File: src/rtl/pcie_pkg.sv
// Shared receive-path constants and deskew state encoding.
package pcie_pkg;
  localparam logic [7:0] COM          = 8'hBC;
  localparam int         NUM_LANES    = 4;
  localparam int         DESKEW_DEPTH = 4;

  typedef enum logic {
    SEARCH  = 1'b0,
    ALIGNED = 1'b1
  } deskew_state_e;
endpackage

File: src/rtl/lane_deskew_if.sv
// Lane-side and aligned-side signals of the four-lane deskew stage.
interface lane_deskew_if;
  import pcie_pkg::*;

  logic [NUM_LANES-1:0]      in_valid;
  logic [NUM_LANES-1:0][7:0] lane;
  logic [NUM_LANES-1:0][7:0] out_data;
  logic                      out_valid;
  logic                      aligned;
  logic                      skew_err;

  modport master (
    output in_valid, lane,
    input  out_data, out_valid, aligned, skew_err
  );

  modport slave (
    input  in_valid, lane,
    output out_data, out_valid, aligned, skew_err
  );
endinterface

File: src/rtl/deskew_lane_fifo.sv
// Per-lane COM-locked circular buffer; discards bytes until the first COM.
module deskew_lane_fifo
  import pcie_pkg::*;
#(
  parameter int DEPTH = DESKEW_DEPTH
) (
  input  logic       clk_i,
  input  logic       reset_i,
  input  logic       wr_valid_i,
  input  logic [7:0] wr_data_i,
  input  logic       pop_i,
  input  logic       flush_i,
  output logic [7:0] head_o,
  output logic       empty_o,
  output logic       full_o,
  output logic       locked_o,
  output logic       wr_en_o
);
  localparam int PW = (DEPTH > 1) ? $clog2(DEPTH) : 1;
  localparam int CW = $clog2(DEPTH + 1);

  logic [7:0]    mem_q [DEPTH];
  logic [PW-1:0] wptr_q, rptr_q;
  logic [CW-1:0] cnt_q;
  logic          locked_q;
  logic          wr_en;

  assign wr_en    = wr_valid_i && (locked_q || wr_data_i == COM);
  assign wr_en_o  = wr_en;
  assign empty_o  = (cnt_q == '0);
  assign full_o   = (cnt_q == CW'(DEPTH));
  assign locked_o = locked_q;
  assign head_o   = mem_q[rptr_q];

  always_ff @(posedge clk_i) begin
    if (wr_en && !flush_i && !reset_i) mem_q[wptr_q] <= wr_data_i;
  end

  always_ff @(posedge clk_i) begin
    if (reset_i || flush_i) begin
      locked_q <= 1'b0;
      wptr_q   <= '0;
      rptr_q   <= '0;
      cnt_q    <= '0;
    end else begin
      if (wr_en) begin
        locked_q <= 1'b1;
        wptr_q   <= (wptr_q == PW'(DEPTH - 1)) ? '0 : wptr_q + PW'(1);
      end
      if (pop_i) rptr_q <= (rptr_q == PW'(DEPTH - 1)) ? '0 : rptr_q + PW'(1);
      case ({wr_en, pop_i})
        2'b10:   cnt_q <= cnt_q + CW'(1);
        2'b01:   cnt_q <= cnt_q - CW'(1);
        default: cnt_q <= cnt_q;
      endcase
    end
  end
endmodule

File: src/rtl/lane_deskew.sv
// Four-lane COM deskew: releases lock-stepped tuples, flushes on skew faults.
// Optional re-acquisition counter enabled by LANE_DESKEW_STATS_EN.
//
//   state   | meaning
//   SEARCH  | waiting for every lane to lock and hold data; ALIGNED low
//   ALIGNED | at least one good tuple released since the last flush
module lane_deskew
  import pcie_pkg::*;
#(
  parameter int DEPTH = DESKEW_DEPTH
) (
  input  logic          clk_i,
  input  logic          reset_i,
  lane_deskew_if.slave  bus
`ifdef LANE_DESKEW_STATS_EN
  ,
  output logic [7:0]    resync_cnt_o
`endif
);
  localparam int CNT_W = $clog2(NUM_LANES + 1);

  logic [NUM_LANES-1:0]      empty, full, locked, wr_en, ovf;
  logic [NUM_LANES-1:0][7:0] head;
  logic [CNT_W-1:0]          com_cnt;
  logic                      pop, misalign, err;

  for (genvar g = 0; g < NUM_LANES; g++) begin : g_lane
    deskew_lane_fifo #(.DEPTH(DEPTH)) u_fifo (
      .clk_i      (clk_i),
      .reset_i    (reset_i),
      .wr_valid_i (bus.in_valid[g]),
      .wr_data_i  (bus.lane[g]),
      .pop_i      (pop),
      .flush_i    (err),
      .head_o     (head[g]),
      .empty_o    (empty[g]),
      .full_o     (full[g]),
      .locked_o   (locked[g]),
      .wr_en_o    (wr_en[g])
    );
  end

  assign pop = (&locked) && !(|empty);

  always_comb begin
    com_cnt = '0;
    for (int i = 0; i < NUM_LANES; i++) com_cnt = com_cnt + CNT_W'(head[i] == COM);
  end

  // A full lane may still accept a byte when the same edge pops it.
  assign ovf      = wr_en & full & {NUM_LANES{~pop}};
  assign misalign = pop && (com_cnt != '0) && (com_cnt != CNT_W'(NUM_LANES));
  assign err      = misalign || (|ovf);

  deskew_state_e             state_q;
  logic [NUM_LANES-1:0][7:0] out_q;
  logic                      out_valid_q, skew_err_q;

  always_ff @(posedge clk_i) begin
    if (reset_i) begin
      state_q     <= SEARCH;
      out_q       <= '0;
      out_valid_q <= 1'b0;
      skew_err_q  <= 1'b0;
    end else begin
      out_valid_q <= 1'b0;
      skew_err_q  <= 1'b0;
      case (state_q)
        SEARCH: begin
          if (err) begin
            skew_err_q <= 1'b1;
          end else if (pop) begin
            out_q       <= head;
            out_valid_q <= 1'b1;
            state_q     <= ALIGNED;
          end
        end
        ALIGNED: begin
          if (err) begin
            skew_err_q <= 1'b1;
            state_q    <= SEARCH;
          end else if (pop) begin
            out_q       <= head;
            out_valid_q <= 1'b1;
          end
        end
        default: state_q <= SEARCH;
      endcase
    end
  end

  assign bus.out_data  = out_q;
  assign bus.out_valid = out_valid_q;
  assign bus.skew_err  = skew_err_q;
  assign bus.aligned   = (state_q == ALIGNED);

`ifdef LANE_DESKEW_STATS_EN
  logic [7:0] resync_q;

  always_ff @(posedge clk_i) begin
    if (reset_i) begin
      resync_q <= '0;
    end else if (err && resync_q != 8'hFF) begin
      resync_q <= resync_q + 8'd1;
    end
  end

  assign resync_cnt_o = resync_q;
`endif
endmodule

File: src/flat_wrapper.sv
// flat-port wrapper written by rule: the top's interface ports become plain ports
module lane_deskew_flat import pcie_pkg::*;
#(
  parameter int DEPTH = DESKEW_DEPTH
)
  (clk_i, reset_i, bus_in_valid, bus_lane, bus_out_data, bus_out_valid, bus_aligned, bus_skew_err);
  lane_deskew_if bus_i ();
  input  logic clk_i;
  input  logic reset_i;
  input wire logic [$bits(bus_i.in_valid)-1:0] bus_in_valid;
  input wire logic [$bits(bus_i.lane)-1:0] bus_lane;
  output wire logic [$bits(bus_i.out_data)-1:0] bus_out_data;
  output wire logic [$bits(bus_i.out_valid)-1:0] bus_out_valid;
  output wire logic [$bits(bus_i.aligned)-1:0] bus_aligned;
  output wire logic [$bits(bus_i.skew_err)-1:0] bus_skew_err;
  assign bus_i.in_valid = bus_in_valid;
  assign bus_i.lane = bus_lane;
  assign bus_out_data = bus_i.out_data;
  assign bus_out_valid = bus_i.out_valid;
  assign bus_aligned = bus_i.aligned;
  assign bus_skew_err = bus_i.skew_err;
  lane_deskew #(.DEPTH(DEPTH)) u_core (.clk_i(clk_i), .reset_i(reset_i), .bus(bus_i));
endmodule
File: config.mk
export PLATFORM = ihp-sg13g2
export DESIGN_NAME = lane_deskew_flat
export DESIGN_NICKNAME = d
export VERILOG_FILES = /design/src/rtl/pcie_pkg.sv /design/src/rtl/lane_deskew_if.sv /design/src/rtl/deskew_lane_fifo.sv /design/src/rtl/lane_deskew.sv /design/src/flat_wrapper.sv
export SDC_FILE = /design/constraint.sdc
export NUM_CORES = 1
export LEC_CHECK = 0
export BUFFER_PORTS_ARGS = -buffer_cell sg13g2_buf_2
export CAP_MARGIN = 20
export CORE_MARGIN = 30
export CORE_UTILIZATION = 50
export CTS_CLUSTER_SIZE = 8
export DETAILED_ROUTE_END_ITERATION = 12
export PLACE_DENSITY = 0.7
export SYNTH_ARGS = -nofsm -noshare
export SYNTH_HDL_FRONTEND = slang
export SYNTH_SLANG_ARGS = --single-unit
File: constraint.sdc
create_clock -name clk_i -period 2.1 [get_ports clk_i]
set_input_delay 0.105 -clock clk_i [delete_from_list [all_inputs] [get_ports clk_i]]
set_output_delay 0.105 -clock clk_i [all_outputs]
set_load 0.01 [all_outputs]
==> results of run 1 <==
stage by stage:
stage / utilization / setup WS [ns] / power, mW
finish: 0.609 / 0.143 / 9.06
global route: 0.609 / 0.00483 / 9.27
CTS: 0.606 / 0.0277 / 9.09
detailed placement: 0.565 / 0.0391 / 5.81
global placement: 0.565 / 0.0840 / 5.81
floorplan: - / 0.407 / 5.72
logic make-up after synthesis:
kind of cell | after synthesis
compound gates | 53
xor+xnor | 28
buf+inv | 72
flops | 203
mux | 164
other cells | 1
simple gates | 208
synth_stat cells, drive strengths merged, types with 9 or more instances:
cell type	instances
nand2	53
nor2	39
xnor2	20
inv	15
and2	9
nand4	11
or4	13
mux4	32
nor4	9
mux2	132
dfrbpq	203
nand2b	47
buf	57
nor3	15
a21oi	43
path summary, 6_finish.rpt:
check | slack [ns] | from | end | cells past startpoint
worst max register to register | 0.14 | flip-flop | flip-flop | 10
worst min register to register | 0.30 | u_core.bus.out_data[7] | u_core.bus.out_data[7] | 2
worst max-delay path | 0.14 | flip-flop | flip-flop | 10
worst min-delay path | 0.03 | bus_lane[16] | u_core.g_lane[2].u_fifo.mem_q[3][0] | 2
metal layers:
layer   routed length [µm]  vias up
Metal1                   -     3184
Metal5                   6        -
Metal4                 299        2
Metal3               12200       51
Metal2               15000     2600
state kept, by name, summed over array words and instances, names as in the netlist, named ones only:
register	flops
u_core.g_lane.u_fifo.mem_q	128
u_core.bus.out_data	32
u_core.g_lane.u_fifo.cnt_q	12
u_core.g_lane.u_fifo.rptr_q	8
u_core.g_lane.u_fifo.wptr_q	8
u_core.g_lane.u_fifo.locked_o	4
u_core.bus.aligned	1
u_core.bus.out_valid	1
u_core.bus.skew_err	1
area by class of cell:
| class | count | area (µm²) |
|---|---|---|
| Clock buffer | 34 | 1430 |
| Fill cell | 1643 | 13600 |
| Inverter | 15 | 81.6 |
| Multi-Input combinational cell | 453 | 6600 |
| Sequential cell | 203 | 9950 |
| Tie cell | 203 | 1470 |
| Timing Repair Buffer | 140 | 1570 |
what timing repair did:
action / CTS / global route
endpoints found under the hold margin: 0 / 7
endpoints found under the setup margin: 0 / 126
hold buffers: 0 / 4
setup buffers: 0 / 1
resized for setup: 0 / 6
critical path: cells and delay by family, from the launching register on:
family	cells	cell delay, ns
buf+inv	3	0.41
flops	1	0.19
mux	1	0.25
simple gates	6	0.99
where the power goes:
part,switching [mW],total [mW],internal (mW)
clock network,1.11,3.28,2.17
logic,0.159,0.330,0.171
registers,0.0447,5.45,5.41
total,1.32,9.06,7.75
==> out/results.tsv, run 1 <==
stage	metric	value	unit
cells_and_area	most frequent cells in the layout	tiehi, dfrbpq_1, mux2_1	
worst_setup_path	Data arrival, critical path	2.13	ns
sta	max-fanout violation count	0	
synth	syn_area_per_cell	24.1	µm²
route	vias post-DR	5837	
cells_and_area	Finished Layout Cells	1048	
placed_design	placed insts	1009	
synth	post-synthesis simple-gate area fraction	0.118	
route	Detailed Routing Iterations Pass 1	4	
cells_and_area	# diodes	0	
min_path	Hold Path Class	input port to flip-flop	
cells_and_area	P&R area growth vs syn	20.0	%
cells_and_area	commonest non-fill, non-tap cell in the layout	tiehi	
route	1st-iter DRT viols	276	
cts	Clock Path Buffers	3	
worst_setup_path	slowest stage cell, crit path	or3_2	
synth	post-synthesis xor/xnor area fraction	0.0231	
sta	fin crit share	0.932	
worst_setup_path	Cell Chain, Critical Path	buf_8 > mux4_1 > nand2b_1 > nor4_2 > nand4_1 > and3_1 > buf_2 > or3_2 > buf_2 > nor2_1	
synth	Seq/Total Area, Yosys	0.565	
synth	cell taking the most area after synthesis	dfrbpq_1	
floorplanning	row count	49	
run_status	status	completed	
route	DR vias/cell	5.57	
synth	Synth Cell Area	0.0176	mm²
pwr	worst vdd ir	6.19	mV
worst_setup_path	Crit. End Element	flip-flop	
floorplanning	Die X	248	µm
placed_design	placed standard-cell area	0.0196	mm²
global_routing	gr usage total	0.0593	
global_routing	grt ovf	0	
cells_and_area	Final nets	1085	
worst_setup_path	CP max stage delay	0.26	ns
placed_design	RePlAce Congestion	0.515	
cts	CTS tree	done	
global_routing	global routing usage on Metal2	0.145	
sta	Final setup viols	0	
sta	crit path time final	1.96	ns
global_routing	GR Util Metal4	0	
sta	Setup TNS	0	ns
synth	top cell type's share of synthesized area	0.565	
global_routing	Most Used Layer, Global Route	Metal2	
global_routing	largest net degree at the start of global routing	9	
cts	CTS clock-pin slew for the worst setup and hold paths	0.03	ns
cells_and_area	fin area	0.0211	mm²
pwr	Cell Pwr Density	429	mW/mm²
synth	post-synthesis mux area share	0.205	
sta	Setup Skew	0.00909	ns
floorplanning	core area	0.0347	mm²
run	Max Cap Violations	0	
worst_setup_path	kind of critical path	flip-flop to flip-flop	
sta	RSZ-0062 raised after global routing	no	
floorplanning	tapcell count	0	
worst_setup_path	CP Max Fanout	8	
sta	Slew Viols, Final	0	
cells_and_area	share of cells above drive strength 1	0.172	
placed_design	port buffer count	72	
placed_design	post-DP HPWL	20800	µm
cts	clock network latency to the later pin of the worst-skew pair	0.30	ns
floorplanning	starting density of the core	0.507	
worst_setup_path	WP data required	2.28	ns
global_routing	initial antenna violation count	0	
synth	dominant synthesized flop cell	dfrbpq_1	
route	drt wl/cell	26.3	µm
synth	Yosys warning total	1	
cts	total CTS buffers	31	
cts	CTS root buf	buf_8	
synth	synthesized flop and latch total	203	
cts	Num Clock Sinks	203	
route	# DRC	0	
synth	gate count of the mapped netlist	729	
global_routing	first-pass GRT wire length	43000	µm
route	Detail Route Antenna Nets	0	
worst_setup_path	crit start category	flip-flop	
floorplanning	Die Area	0.0613	mm²
sta	Fmax	0.511	GHz
sta	hold_ws	0.0314	ns
global_routing	Metal3 usage	0.0976	
cts	H-tree depth	2	
synth	Synth cell types	31	
synth	main combinational cell family by area after synthesis	multiplexers	
sta	Slew headroom	0.898	
sta	final hold vios	0	
floorplanning	chip height	248	µm
synth	synth top area cells	dfrbpq_1, mux2_1, mux4_1	
sta	worst slew pin tran	0.255	ns
pwr	Leak	996	nW
worst_setup_path	CP dominant cell by count	buf_2	
route	Total Wirelength	27600	µm
global_routing	vias in the first global route	6431	
floorplanning	num ports	73	
synth	post-synthesis compound-gate area fraction	0.0284	
(Power assumes the default switching activity.)
==> run 2, diff against run 1 <==
--- a/config.mk
+++ b/config.mk
@@ -12,6 +12,8 @@
 export CTS_CLUSTER_SIZE = 8
 export DETAILED_ROUTE_END_ITERATION = 12
 export PLACE_DENSITY = 0.7
+export RECOVER_POWER = 100
 export SYNTH_ARGS = -nofsm -noshare
 export SYNTH_HDL_FRONTEND = slang
 export SYNTH_SLANG_ARGS = --single-unit
+export TNS_END_PERCENT = 10
==> out/results.tsv, run 2 (synthesized netlist as in run 1, its figures left out) <==
stage	metric	value	unit	change
placed_design	placed standard-cell area	0.0196	mm²	unchanged
placed_design	port buffer count	72		unchanged
global_routing	grt ovf	0		unchanged
sta	Slew Viols, Final	0		unchanged
worst_setup_path	CP Max Fanout	8		unchanged
route	drt wl/cell	26.3	µm	-0.24%
sta	Final setup viols	0		unchanged
floorplanning	Die Area	0.0613	mm²	unchanged
floorplanning	tapcell count	0		unchanged
sta	Setup Skew	0.00827	ns	-0.000818 ns
floorplanning	Die X	248	µm	unchanged
pwr	worst vdd ir	4.55	mV	-26%
placed_design	RePlAce Congestion	0.515		unchanged
floorplanning	core area	0.0347	mm²	unchanged
min_path	HP Start	bus_lane[16]		
cells_and_area	Final nets	1085		unchanged
route	Detail Route Antenna Nets	0		unchanged
worst_setup_path	Crit. End Element	flip-flop		
global_routing	vias in the first global route	6431		unchanged
cts	CTS root buf	buf_8		
route	vias post-DR	5819		-0.31%
route	# DRC	0		unchanged
global_routing	initial antenna violation count	0		unchanged
cts	total CTS buffers	31		unchanged
sta	crit path time final	1.96	ns	+0.00594 ns
sta	Fmax	0.509	GHz	-0.30%
placed_design	post-DP HPWL	20800	µm	unchanged
worst_setup_path	WP data required	2.28	ns	about the same
sta	Slew headroom	0.914		+0.0155
worst_setup_path	Reg2Reg Depth	11		+1
sta	worst slew pin tran	0.216	ns	-0.0388 ns
cts	CTS clock-pin slew for the worst setup and hold paths	0.03	ns	about the same
pwr	Cell Pwr Density	434	mW/mm²	+1.2%
global_routing	largest net degree at the start of global routing	9		unchanged
worst_setup_path	RR Endpoint	u_core.g_lane[2].u_fifo.mem_q[1][6]		
global_routing	first-pass GRT wire length	43000	µm	unchanged
worst_setup_path	Data arrival, critical path	2.14	ns	about the same
cells_and_area	P&R area growth vs syn	18.5	%	
route	Metal3 wire len	12200	µm	-0.30%
sta	final worst slack	0.137	ns	-0.00594 ns
floorplanning	chip height	248	µm	unchanged
min_path	hold path depth	2		unchanged
cells_and_area	fin area	0.0208	mm²	-1.2%
cells_and_area	# diodes	0		unchanged
sta	hold_ws	0.0317	ns	+0.000360 ns
placed_design	dpl ws	0.0391	ns	unchanged
route	DR vias/cell	5.55		-0.31%
cells_and_area	most flop-heavy register	u_core.g_lane.u_fifo.mem_q		
route	max layer used	Metal5		
run_status	status	completed		
cells_and_area	commonest non-fill, non-tap cell in the layout	tiehi		
worst_setup_path	setup slack, reg-to-reg	0.14	ns	about the same
sta	final hold vios	0		unchanged
route	1st-iter DRT viols	249		-9.8%
worst_setup_path	kind of critical path	flip-flop to flip-flop		
route	Detailed Routing Iterations Pass 1	4		unchanged
worst_setup_path	crit start category	flip-flop		
run	Max Cap Violations	0		unchanged
floorplanning	row count	49		unchanged
sta	fin crit share	0.935		+0.00283
route	routed length on Metal2	15000	µm	-0.34%
floorplanning	starting density of the core	0.507		unchanged
cts	Clock Path Buffers	3		unchanged
cts	H-tree depth	2		unchanged
cells_and_area	share of cells above drive strength 1	0.120		-0.0515
global_routing	gr usage total	0.0593		unchanged
pwr	Tot Pwr	9.06	mW	about the same
cts	CTS tree	done		
floorplanning	num ports	73		unchanged
sta	max-fanout violation count	0		unchanged
pwr	Leak	998	nW	+0.19%
min_path	Hold EP	u_core.g_lane[2].u_fifo.mem_q[3][0]		
route	Total Wirelength	27500	µm	-0.24%
sta	Setup TNS	0	ns	unchanged
route	Metal4 WL	322	µm	+7.7%
min_path	Hold Path Class	input port to flip-flop		
cells_and_area	max reg flops	128		unchanged
sta	RSZ-0062 raised after global routing	no		
cts	clock network latency to the later pin of the worst-skew pair	0.30	ns	about the same
cells_and_area	most frequent cells in the layout	tiehi, dfrbpq_1, mux2_1		
cts	Num Clock Sinks	203		unchanged
-- run 2: cell types whose count changed in the layout (fill, tap and decap cells not counted), moves of 8 or more --
cell	previous run	this run
nor2_1	19	33
buf_1	33	69
nor2_2	20	6
buf_8	21	13
buf_2	80	52
-- run 2: worst max path at each step --
| stage | slack, ns | depth (start not counted) | to |
|---|---|---|---|
| finish | 0.14 | 11 | u_core.g_lane[2].u_fifo.mem_q[1][6] |
| CTS | 0.03 | 10 | u_core.g_lane[2].u_fifo.locked_o |
| detailed placement | 0.04 | 10 | u_core.g_lane[2].u_fifo.locked_o |
| floorplan | 0.41 | 11 | u_core.g_lane[0].u_fifo.mem_q[2][0] |
| global placement | 0.08 | 10 | flip-flop |
| global route | 0.002 | 11 | u_core.g_lane[1].u_fifo.mem_q[1][3] |
-- run 2: what timing repair did --
item	4_1_cts	5_1_grt
hold buffers	0	4
setup buffers	0	1
gates resized for setup	0	6
endpoints found under the hold margin	0	7
setup endpoints to repair	0	126
-- run 2: worst max-delay path, stage by stage, from the launching register on --
cell	delay, ns
dfrbpq_1	0.19
buf_8	0.11
mux4_1	0.25
nand2b_1	0.10
nor4_2	0.23
nand4_1	0.18
and3_1	0.14
buf_4	0.10
buf_1	0.11
nor3_2	0.10
buf_4	0.15
mux2_1	0.17
-- run 2: metal layers --
metal	up-vias	global-route usage
Metal3	50	0.0976
Metal5	-	0
Metal1	3183	-
Metal4	2	0
Metal2	2584	0.145
-- run 2: power by group --
part           switching (mW)  total, mW  internal (mW)
clock network            1.11       3.28           2.17
registers              0.0445       5.45           5.41
logic                   0.157      0.328          0.171
-- run 2: cell type report --
type	count	area (µm²)
multi-input cells	453	6520
flip-flops and latches	203	9950
clock buffers	34	1430
fillers	1688	13800
repair buffers	140	1390
inverters	15	81.6
tie cells	203	1470
-- run 2: per-stage QoR --
stage / utilization / instances
3_3_place_gp: 0.565 / 1009
4_1_cts: 0.606 / 1043
6_report: 0.601 / 1048
3_5_place_dp: 0.565 / 1009
2_1_floorplan: - / 931
5_1_grt: 0.601 / 1048
==> run 3, diff against run 2 <==
--- a/config.mk
+++ b/config.mk
@@ -9,8 +9,10 @@
 export CAP_MARGIN = 20
 export CORE_MARGIN = 30
 export CORE_UTILIZATION = 50
+export CTS_BUF_LIST = sg13g2_buf_4 sg13g2_buf_8
 export CTS_CLUSTER_SIZE = 8
 export DETAILED_ROUTE_END_ITERATION = 12
+export HOLD_SLACK_MARGIN = 0.12
 export PLACE_DENSITY = 0.7
 export RECOVER_POWER = 100
 export SYNTH_ARGS = -nofsm -noshare
==> out/results.tsv, run 3 (synthesized netlist as in run 1, its figures left out) <==
stage	metric	value	unit	change
run_status	status	completed		
min_path	Hold Path Class	input port to flip-flop		
placed_design	post-DP HPWL	20800	µm	unchanged
placed_design	RePlAce Congestion	0.515		unchanged
cells_and_area	max reg flops	128		unchanged
cts	clock network latency to the later pin of the worst-skew pair	0.27	ns	-0.03 ns
floorplanning	Die Area	0.0613	mm²	unchanged
route	Detail Route Antenna Nets	0		unchanged
global_routing	largest net degree at the start of global routing	9		unchanged
cts	CTS root buf	buf_8		
global_routing	grt ovf	0		unchanged
sta	max-fanout violation count	0		unchanged
cells_and_area	Final nets	1113		+2.6%
route	Metal3 wire len	12200	µm	+0.18%
sta	fin crit share	0.955		+0.0201
worst_setup_path	slowest stage cell, crit path	mux4_1		
worst_setup_path	setup slack, reg-to-reg	0.09	ns	-0.04 ns
sta	Fmax	0.499	GHz	-2.1%
worst_setup_path	kind of critical path	flip-flop to flip-flop		
sta	crit path time final	2.01	ns	+0.0423 ns
cts	H-tree depth	2		unchanged
worst_setup_path	CP dominant cell by count	buf_8		
worst_setup_path	CP endpoint	u_core.g_lane[2].u_fifo.mem_q[2][1]		
sta	Slew headroom	0.900		-0.0139
worst_setup_path	CP Max Fanout	8		unchanged
worst_setup_path	Reg2Reg Depth	11		unchanged
cells_and_area	# diodes	0		unchanged
floorplanning	chip height	248	µm	unchanged
pwr	Tot Pwr	7.91	mW	-13%
sta	RSZ-0062 raised after global routing	yes		
worst_setup_path	WP data required	2.25	ns	-0.03 ns
placed_design	placed standard-cell area	0.0196	mm²	unchanged
sta	Setup Skew	0.00997	ns	+0.00170 ns
cts	CTS tree	done		
cells_and_area	Finished Layout Cells	1076		+2.7%
cts	Clock Path Buffers	3		unchanged
cells_and_area	most frequent cells in the layout	tiehi, dfrbpq_1, mux2_1		
global_routing	initial antenna violation count	0		unchanged
cells_and_area	most flop-heavy register	u_core.g_lane.u_fifo.mem_q		
worst_setup_path	Cell Chain, Critical Path	buf_8 > mux4_1 > or2_1 > nor4_2 > nand4_1 > and3_1 > buf_4 > buf_2 > nor3_2 > buf_8 > mux2_1		
route	Metal4 WL	218	µm	-32%
floorplanning	starting density of the core	0.507		unchanged
cts	total CTS buffers	31		unchanged
sta	Slew Viols, Final	0		unchanged
sta	Final setup viols	0		unchanged
global_routing	first-pass GRT wire length	43400	µm	+1.0%
cells_and_area	fin area	0.0209	mm²	+0.21%
floorplanning	tapcell count	0		unchanged
worst_setup_path	CP max stage delay	0.28	ns	+0.03 ns
cells_and_area	P&R area growth vs syn	18.8	%	
route	# DRC	0		unchanged
cells_and_area	commonest non-fill, non-tap cell in the layout	tiehi		
route	Detailed Routing Iterations Pass 1	4		unchanged
sta	worst slew pin tran	0.251	ns	+0.0348 ns
pwr	worst vdd ir	3.54	mV	-22%
sta	final hold vios	0		unchanged
route	routed length on Metal2	15100	µm	+0.74%
floorplanning	Die X	248	µm	unchanged
worst_setup_path	Data arrival, critical path	2.16	ns	+0.02 ns
route	drt wl/cell	25.6	µm	-2.5%
route	max layer used	Metal4		
route	DR vias/cell	5.49		-1.1%
pwr	Leak	992	nW	-0.57%
floorplanning	row count	49		unchanged
sta	Setup TNS	0	ns	unchanged
cts	Num Clock Sinks	203		unchanged
pwr	Cell Pwr Density	378	mW/mm²	-13%
cells_and_area	share of cells above drive strength 1	0.138		+0.0182
global_routing	vias in the first global route	6562		+2.0%
floorplanning	core area	0.0347	mm²	unchanged
placed_design	port buffer count	72		unchanged
worst_setup_path	RR Endpoint	u_core.g_lane[2].u_fifo.mem_q[2][1]		
route	1st-iter DRT viols	274		+10%
placed_design	placed insts	1009		unchanged
route	Total Wirelength	27600	µm	about the same
run	Max Cap Violations	0		unchanged
cts	CTS clock-pin slew for the worst setup and hold paths	0.03	ns	about the same
worst_setup_path	Crit. End Element	flip-flop		
worst_setup_path	crit start category	flip-flop		
global_routing	gr usage total	0.0595		+0.000156
route	vias post-DR	5910		+1.6%
floorplanning	num ports	73		unchanged
[run 3: per-stage QoR]
| stage | setup WS [ns] | utilization | hold slack (ns) |
|---|---|---|---|
| 2_1_floorplan | 0.407 | - | 0.234 |
| 3_3_place_gp | 0.0840 | 0.565 | 0.292 |
| 3_5_place_dp | 0.0391 | 0.565 | 0.294 |
| 4_1_cts | 0.0264 | 0.603 | 0.164 |
| 5_1_grt | -0.00741 | 0.603 | 0.171 |
| 6_report | 0.0949 | 0.603 | 0.186 |
[run 3: critical path: cells and delay by family (launching register included)]
family	cells	cell delay [ns]
mux	2	0.44
buf+inv	4	0.44
simple gates	5	0.80
flops	1	0.19
[run 3: final cells by class]
type / instances / area [µm²]
clock buffers: 33 / 778
clock inverters: 1 / 10.9
fillers: 1687 / 13800
inverters: 15 / 81.6
multi-input cells: 453 / 6610
flip-flops and latches: 203 / 9950
tie cells: 203 / 1470
repair buffers: 168 / 1990
[run 3: worst min path at each step]
| stage | from | to | slack, ns | cells past startpoint |
|---|---|---|---|---|
| final | reset_i | u_core.bus.out_data[31] | 0.19 | 3 |
| after global routing | reset_i | u_core.bus.out_data[31] | 0.17 | 3 |
| after CTS | reset_i | u_core.bus.out_data[31] | 0.16 | 3 |
| after detailed placement | u_core.bus.out_data[0] | u_core.bus.out_data[0] | 0.29 | 2 |
| after global placement | u_core.bus.out_data[7] | u_core.bus.out_data[7] | 0.29 | 2 |
| after floorplan | bus_lane[0] | u_core.g_lane[0].u_fifo.mem_q[2][0] | 0.23 | 1 |
[run 3: what timing repair did]
action | 4_1_cts | 5_1_grt
endpoints found under the hold margin | 128 | 0
gates resized for setup | 0 | 14
hold buffers | 32 | 0
endpoints found under the setup margin | 0 | 124
setup buffers | 0 | 1
[run 3: per-layer routing]
layer / vias up / track usage
Metal5: - / 0
Metal4: 0 / 0
Metal3: 29 / 0.0981
Metal2: 2644 / 0.145
Metal1: 3237 / -
[run 3: where the power goes]
| group | internal [mW] | switching [mW] |
|---|---|---|
| clock | 1.16 | 0.939 |
| sequential | 5.40 | 0.0444 |
| combinational | 0.200 | 0.164 |
